## src/rtl/lfsr_rng_pkg.sv

```systemverilog
// Shared definitions for the LFSR random sources: draw FSM state type and
// default maximal-length Galois feedback masks for common widths.
package lfsr_rng_pkg;

  typedef enum logic [0:0] {
    IDLE = 1'b0,
    DRAW = 1'b1
  } fsm_t;

  localparam logic [7:0]  TAPS_8  = 8'hB8;
  localparam logic [15:0] TAPS_16 = 16'hB400;
  localparam logic [31:0] TAPS_32 = 32'h80200003;

endpackage

```

## src/rtl/lfsr_galois_step.sv

```systemverilog
// One step of a right-shifting Galois LFSR (purely combinational).
// Ports:
//   cur  - current LFSR state
//   nxt  - state after one step
module lfsr_galois_step
  import lfsr_rng_pkg::*;
#(
  parameter int unsigned      WIDTH = 16,
  parameter logic [WIDTH-1:0] TAPS  = WIDTH'(TAPS_16)
) (
  input  logic [WIDTH-1:0] cur,
  output logic [WIDTH-1:0] nxt
);

  // Shift out the LSB; when it was 1, fold the feedback mask back in.
  assign nxt = (cur >> 1) ^ (cur[0] ? TAPS : '0);

endmodule

```

## src/rtl/lfsr_rng.sv

```systemverilog
// Galois LFSR random source with seed load, lock-up protection and a
// rejection-sampling draw engine producing values in [0, limit).
// Ports:
//   clk, reset    - clock, async active-high reset
//   enable        - free-run step request while idle
//   seed_load     - load seed_in (0 replaced by SEED) this cycle
//   seed_in       - seed value
//   req, limit    - draw request and exclusive bound (0 = any value)
//   busy          - draw in progress
//   rnd_valid     - one-cycle pulse, rnd updated
//   rnd           - drawn value, held until the next valid
//   rnd_fallback  - with rnd_valid: draw ran out of tries, rnd forced to 0
//   state         - current LFSR state
module lfsr_rng
  import lfsr_rng_pkg::*;
#(
  parameter int unsigned      WIDTH     = 16,
  parameter logic [WIDTH-1:0] TAPS      = WIDTH'(TAPS_16),
  parameter logic [WIDTH-1:0] SEED      = WIDTH'(1),
  parameter int unsigned      OUT_W     = 4,
  parameter int unsigned      MAX_TRIES = 8
) (
  input  logic             clk,
  input  logic             reset,
  input  logic             enable,
  input  logic             seed_load,
  input  logic [WIDTH-1:0] seed_in,
  input  logic             req,
  input  logic [OUT_W-1:0] limit,
  output logic             busy,
  output logic             rnd_valid,
  output logic [OUT_W-1:0] rnd,
  output logic             rnd_fallback,
  output logic [WIDTH-1:0] state
);

  localparam int unsigned     TRY_W    = $clog2(MAX_TRIES) + 1;
  localparam logic [TRY_W-1:0] LAST_TRY = TRY_W'(MAX_TRIES - 1);

  fsm_t             fsm_q, fsm_d;
  logic [WIDTH-1:0] state_q, state_d, step_nxt;
  logic [OUT_W-1:0] lim_q, lim_d;
  logic [TRY_W-1:0] tries_q, tries_d;
  logic [OUT_W-1:0] rnd_q, rnd_d;
  logic             valid_q, valid_d;
  logic             fb_q, fb_d;
  logic [OUT_W-1:0] cand;
  logic             accept;

  lfsr_galois_step #(
    .WIDTH (WIDTH),
    .TAPS  (TAPS)
  ) u_step (
    .cur (state_q),
    .nxt (step_nxt)
  );

  // Candidate is the low bits of the pre-step state.
  assign cand   = state_q[OUT_W-1:0];
  assign accept = (lim_q == '0) || (cand < lim_q);

  // State register.
  always_ff @(posedge clk or posedge reset) begin
    if (reset) begin
      fsm_q   <= IDLE;
      state_q <= SEED;
      lim_q   <= '0;
      tries_q <= '0;
      rnd_q   <= '0;
      valid_q <= 1'b0;
      fb_q    <= 1'b0;
    end else begin
      fsm_q   <= fsm_d;
      state_q <= state_d;
      lim_q   <= lim_d;
      tries_q <= tries_d;
      rnd_q   <= rnd_d;
      valid_q <= valid_d;
      fb_q    <= fb_d;
    end
  end

  // Next-state: draw FSM, LFSR stepping and result capture.
  always_comb begin
    fsm_d   = fsm_q;
    state_d = state_q;
    lim_d   = lim_q;
    tries_d = tries_q;
    rnd_d   = rnd_q;
    valid_d = 1'b0;
    fb_d    = 1'b0;

    case (fsm_q)
      IDLE: begin
        if (enable) state_d = step_nxt;
        if (req && !seed_load) begin
          fsm_d   = DRAW;
          lim_d   = limit;
          tries_d = '0;
        end
      end
      DRAW: begin
        state_d = step_nxt;
        if (accept) begin
          rnd_d   = cand;
          valid_d = 1'b1;
          fsm_d   = IDLE;
        end else if (tries_q == LAST_TRY) begin
          rnd_d   = '0;
          valid_d = 1'b1;
          fb_d    = 1'b1;
          fsm_d   = IDLE;
        end else begin
          tries_d = tries_q + TRY_W'(1);
        end
      end
      default: fsm_d = IDLE;
    endcase

    // Seed load overrides everything and aborts a draw silently.
    // A zero seed would lock the LFSR, so it is replaced by SEED.
    if (seed_load) begin
      state_d = (seed_in == '0) ? SEED : seed_in;
      fsm_d   = IDLE;
      rnd_d   = rnd_q;
      valid_d = 1'b0;
      fb_d    = 1'b0;
    end
  end

  assign busy         = (fsm_q == DRAW);
  assign rnd_valid    = valid_q;
  assign rnd          = rnd_q;
  assign rnd_fallback = fb_q;
  assign state        = state_q;

endmodule

```

## config.mk

```make
export PLATFORM = asap7
export DESIGN_NAME = lfsr_rng
export DESIGN_NICKNAME = d
export VERILOG_FILES = /design/src/rtl/lfsr_rng_pkg.sv /design/src/rtl/lfsr_galois_step.sv /design/src/rtl/lfsr_rng.sv
export SDC_FILE = /design/constraint.sdc
export NUM_CORES = 1
export LEC_CHECK = 0
export BUFFER_PORTS_ARGS = -buffer_cell BUFx3_ASAP7_75t_R
export CAP_MARGIN = 0
export CORE_ASPECT_RATIO = 1.4
export CORE_MARGIN = 1
export CORE_UTILIZATION = 45
export CORNER = TC
export CTS_BUF_LIST = BUFx4_ASAP7_75t_R BUFx8_ASAP7_75t_R BUFx16f_ASAP7_75t_R
export CTS_CLUSTER_DIAMETER = 25
export DETAILED_ROUTE_END_ITERATION = 8
export PLACE_DENSITY_LB_ADDON = 0.2
export RECOVER_POWER = 50
export SLEW_MARGIN = 10
export SYNTH_ARGS = -nofsm -noshare
export SYNTH_HDL_FRONTEND = slang
export SYNTH_SLANG_ARGS = --single-unit
export TNS_END_PERCENT = 100
```

## constraint.sdc

```tcl
# times in ps, capacitances in fF
create_clock -name clk -period 300 [get_ports clk]
set_clock_uncertainty 10 [all_clocks]
set_input_delay 15 -clock clk [delete_from_list [all_inputs] [get_ports clk]]
set_output_delay 15 -clock clk [all_outputs]
set_load 2 [all_outputs]
```

* Yosys cells after proc, flatten, opt, wreduce, memory -nomap -nowiden
Index checks and enable logic that the tools add are counted.
** Word-level totals
- Bits in registers :: 31
- Input port bits :: 25
- Output and inout bits :: 23
- Logic and storage cells :: 49
** Cells by class
- $add $sub $neg :: 1
- Order comparisons :: 1
- Eq/ne operators :: 5
- Mux-type cells :: 23
- Bitwise operators :: 3
- Reduce and logical (&&, ||, !) cells :: 9
** Operator list (number)
- 16-bit 2-to-1 mux :: 4
- 16-bit case mux with 2 select lines :: 1
- 4-bit 2-to-1 mux :: 5
- 16-bit logical NOT :: 1
- 15-bit by 16-bit XOR with 16-bit output :: 1
- 1-bit 2-to-1 mux :: 11
- 4-bit case mux with 2 select lines :: 1
- 2-bit inequality test, second input constant :: 3
- 3-bit AND reduction :: 2
- 4-bit by 1-bit adder with 4-bit output, second input constant :: 1
- 4-bit by 3-bit == test with 1-bit output, second input constant :: 1
- 4-bit logical NOT :: 1
- 4-bit < comparator :: 1
- 3-bit inequality test, second input constant :: 1
- 1-bit inverter :: 2
- 1-bit case mux with 2 select lines :: 1
- 2-bit AND reduction :: 1
- 2-bit nonzero test :: 1
- 1-bit logical AND :: 1
- 1-bit logical NOT :: 1
- 1-bit logical OR :: 1

* Longest topological paths before layout
- Depth after elaboration :: 5
- Gate-level depth with buffers :: 7
- Gate-level depth less buffers :: 5

* Cells and area by module
Synthesis repeated with hierarchy kept, for this count alone.
** Unflattened totals
- Cell total of the unflattened synthesis :: 210
- Area, all modules :: 27.527 um^2
** By module, submodules not included
- lfsr_rng :: times used 1, cells each 194, area each 26.054 um^2
- lfsr_galois_step :: times used 1, cells each 16, area each 1.473 um^2

* Worst setup path after synthesis
OpenSTA, ideal clock, no wires.
- Path kind :: flip-flop to flip-flop
- From :: reg lim_q[3]
- To :: reg tries_q[2]
- Library setup time :: 8.4 ps
- Data arrival time :: 252.5 ps
- Required time :: 281.6 ps
- Slack :: 29.1 ps
- Cell stages (with the launch flop) :: 7
- Buffers on the path :: 1
- Clock period less this slack :: 270.9 ps
- Cells stage by stage :: DFFASRHQNx1 > XNOR2x2 > AND2x2 > AO32x1 > BUFx6f > AO33x2 > AO21x2
** On the way
- Word-level cells in the longest chain between the ends :: 4
** Ends and longest elaborated chain
- start: declaration :: line lfsr_rng.sv:42 : logic [OUT_W-1:0] lim_q, lim_d;
- start signal: assignment :: line lfsr_rng.sv:75 : lim_q <= lim_d;
- 4-bit < comparator or 4-bit logical NOT (tied branches) :: line lfsr_rng.sv:60 : assign accept = (lim_q == '0) || (cand < lim_q);
- 1-bit logical OR (*) :: line lfsr_rng.sv:60
- 2-bit inequality test (no source line) (*)
- 3-bit AND reduction (no source line) (*)
- end signal: assignment :: line lfsr_rng.sv:76 : tries_q <= tries_d;
- end: declaration :: line lfsr_rng.sv:43 : logic [TRY_W-1:0] tries_q, tries_d;
Mark *: on every way between the ends. The rest lies on a longest branch, timed or not.
A chain may end at the register's enable or synchronous reset.

* Worst setup path after layout
- From :: reg state_q[3] (netlist: state[3])
- To :: reg tries_q[2]
** On the way
- Word-level cells in the longest chain between the ends :: 4
** Ends and longest elaborated chain
- start: declaration :: line lfsr_rng.sv:41 : logic [WIDTH-1:0] state_q, state_d, step_nxt;
- start signal: assignment :: line lfsr_rng.sv:74 : state_q <= state_d;
- 4-bit < comparator :: line lfsr_rng.sv:60
- 1-bit logical OR :: line lfsr_rng.sv:60
- 2-bit inequality test (no source line)
- 3-bit AND reduction (no source line)
Every way passes these cells.

==> impl_metrics.toml <==
[status]
status = "completed"

[yosys]
synth_commonest_cells = "INVx1, DFFASRHQNx1, NAND2x1, OA211x2, AOI21x1"
yosysTopAreaCell = "DFFASRHQNx1"
yosysMostFrequentCell = "INVx1"
yosysTopAreaCellShare_pct = 45.0
yosysWarningCount = 1
yosys.cell_types.count = 30
synth_area_leaders = "DFFASRHQNx1, NAND2x1, OA211x2"
syn_avg_cell_area_sq_um = 0.141
synth-simple-area-share_pct = 17.0
synth-seq-cells = 31
synth_seq_area_share_pct = 45.0
post_synth_xor_area_fraction_pct = 3.07
synth_fa_ha_area_share_pct = 0
yosys_most_used_dff = "DFFASRHQNx1"
syn_area_sq_um = 26.1
async_flop_share_pct = 100
synthCells = 185
synth_compound_area_share_pct = 25.8
synth_comb_area_leader = "compound AO/OA/AOI/OAI gates"

[layout]
final_nets = 325
syn2layout_area_growth_pct = 39.4
diodes = 0
layout-drive-gt1-share_pct = 43.5

[critical_path]
cpLargestDelayFamily = "compound AO/OA/AOI/OAI gates"
worstPathCellList = "XNOR2x2 -> AND2x2 -> AO32x1 -> AO33x2 -> AO21x2"
slowest_stage = "DFFASRHQNx1"
criticalPathCategory = "flop to flop"
start_kind = "flop"
critPathBufInv = 0
crit_arrival_ps = 323
crit_required_ps = 340
end_kind = "flop"
cp_max_fo = 10
critPathMaxStageDelay_ps = 67

[drt]
routed_wl_um = 543
m4_wirelength_um = 48
drt-m2-wl_um = 172
post-route-drc-count = 0
dr_wl_m3_um = 293
drt_iter0_markers = 21
via_per_inst = 5.72
num_vias = 2098
wl_per_cell_um = 1.48
first_pass_iters = 2
top_layer = "M5"
ant_nets = 0

[clocking]
cts_buffer_depth = 2
holdBufCountCts = 28
post-cts-setup-buffer-count = 0
cts_root_buffer = "BUFx4"
clkTransAtPathRegs_ps = 21
cts_resized = 0
cts.sinks = 31
cts-buffers-inserted = 5
h-tree-depth = 2
cts_tree = "built"
worstSkewPairLatency_ps = 55

[floorplanning]
die_w_um = 8.44
initial_utilization_pct = 46.0
rows = 33
die_y_um = 11.0
io_pins = 48
fp.dieArea_sq_um = 92.9
core-area_sq_um = 56.8

[run]
cap_violations = 0

[power]
leakagePower_nw = 24.2
power.total_mw = 0.378
vdd_drop_max_mv = 2.11
powerDensity_nw_per_um2 = 10400

[sta]
tns_ps = 0
relSlewSlack_pct = 58.7
min_period_over_period_pct = 94.6
hold_viol_final = 0
fmax_mhz = 3520
final_max_slew_viol_count = 0
period_needed_ps = 284
grt_setup_unrepaired = "false"
worst_pin_slew_ps = 132
setup_viol = 0

[grt]
grt_pass1_vias = 2088
gr-total-overflow = 0
grt_pass1_wl_um = 894
grt_usage_pct = 7.63
grt_max_degree = 18

[hold_path]
min_path_type = "input port to flop"

[place]
io_buffers = 47
post-dp-hpwl_um = 402
gp_congestion = 0.546
-- registers in the layout, summed over array words and instances (netlist names) --
| register | count |
|---|---|
| lim_q | 4 |
| rnd_valid | 1 |
| rnd | 4 |
| busy | 1 |
| tries_q | 4 |
| rnd_fallback | 1 |
| state | 16 |
-- power by group --
part	switching [mW]	total [mW]	leakage, nW	internal, mW
registers	0.0201	0.149	5.35	0.129
logic	0.0679	0.144	17.9	0.0759
clock network	0.0423	0.0850	0.887	0.0426
-- area by class of cell --
class / count / area, sq um
clock inverters: 1 / 0.0583
tie cells: 31 / 1.36
inverters: 33 / 1.44
well taps: 66 / 1.92
fillers: 335 / 20.4
flip-flops and latches: 31 / 11.8
repair buffers: 88 / 7.17
clock buffers: 7 / 0.714
multi-input cells: 110 / 12.0
-- routing by layer --
layer	GRT usage [%]	vias to the layer above
M1	-	817
M2	13.2	1142
M3	17.1	107
M4	3.18	32
M5	3.51	0
M6	0	0
M7	0	-
-- placed cells by master (no fill, tap or decap), types with 2 or more instances in the layout --
cell / netlist / routed
XNOR2x2: 5 / 5
OR4x1: 2 / 2
AOI21x1: 13 / 13
TIEHIx1: 1 / 31
DFFASRHQNx1: 31 / 31
AO32x1: 2 / 2
OR2x2: 3 / 3
INVx1: 32 / 33
NAND2x1: 20 / 20
AOI211x1: 4 / 4
BUFx3: 0 / 47
OA211x2: 15 / 15
OR5x1: 2 / 2
AND2x2: 3 / 3
NOR2x1: 7 / 7
AND3x1: 6 / 6
OA21x2: 5 / 5
BUFx2: 8 / 40
BUFx4: 0 / 7
OR3x1: 2 / 2
AO21x1: 12 / 12
-- final timing paths --
| kind | start | end | slack, ps | cells past startpoint |
|---|---|---|---|---|
| hold reg to reg | state[8] | state[8] | 51 | 1 |
| hold / removal | limit[2] | lim_q[2] | 4 | 4 |
| min in group asynchronous | reset | state[5] | 12 | 4 |
| setup reg to reg | state[3] | tries_q[2] | 16 | 5 |
| max in group asynchronous | reset | state[0] | 143 | 5 |
| setup / recovery | state[3] | tries_q[2] | 16 | 5 |
-- logic make-up after synthesis --
| group | after synthesis |
|---|---|
| buffers and inverters | 43 |
| AND/OR/NAND/NOR | 48 |
| AO/OA/AOI/OAI | 57 |
| other | 1 |
| flip-flops | 31 |
| XOR/XNOR | 5 |
-- tightest hold or removal path: cells and delay by family --
kind,cells,cell delay [ps]
AO/OA/AOI/OAI,1,22
buffers and inverters,3,47
-- metrics by stage --
step | hold WS (ps) | instance area, sq um | setup WS (ps) | instances | utilization (%)
global placement | 30.8 | 33.8 | 22.1 | 331 | 59.6
finish | 4.14 | 36.4 | 16.2 | 367 | 64.1
detailed placement | 30.9 | 33.8 | 19.4 | 331 | 59.6
floorplan | 15.7 | 27.4 | 29.1 | 215 | -
global route | 2.64 | 36.4 | 9.71 | 367 | 64.1
CTS | 3.51 | 36.7 | 16.5 | 367 | 64.6
Note: power is estimated with default switching activity, not from simulation.
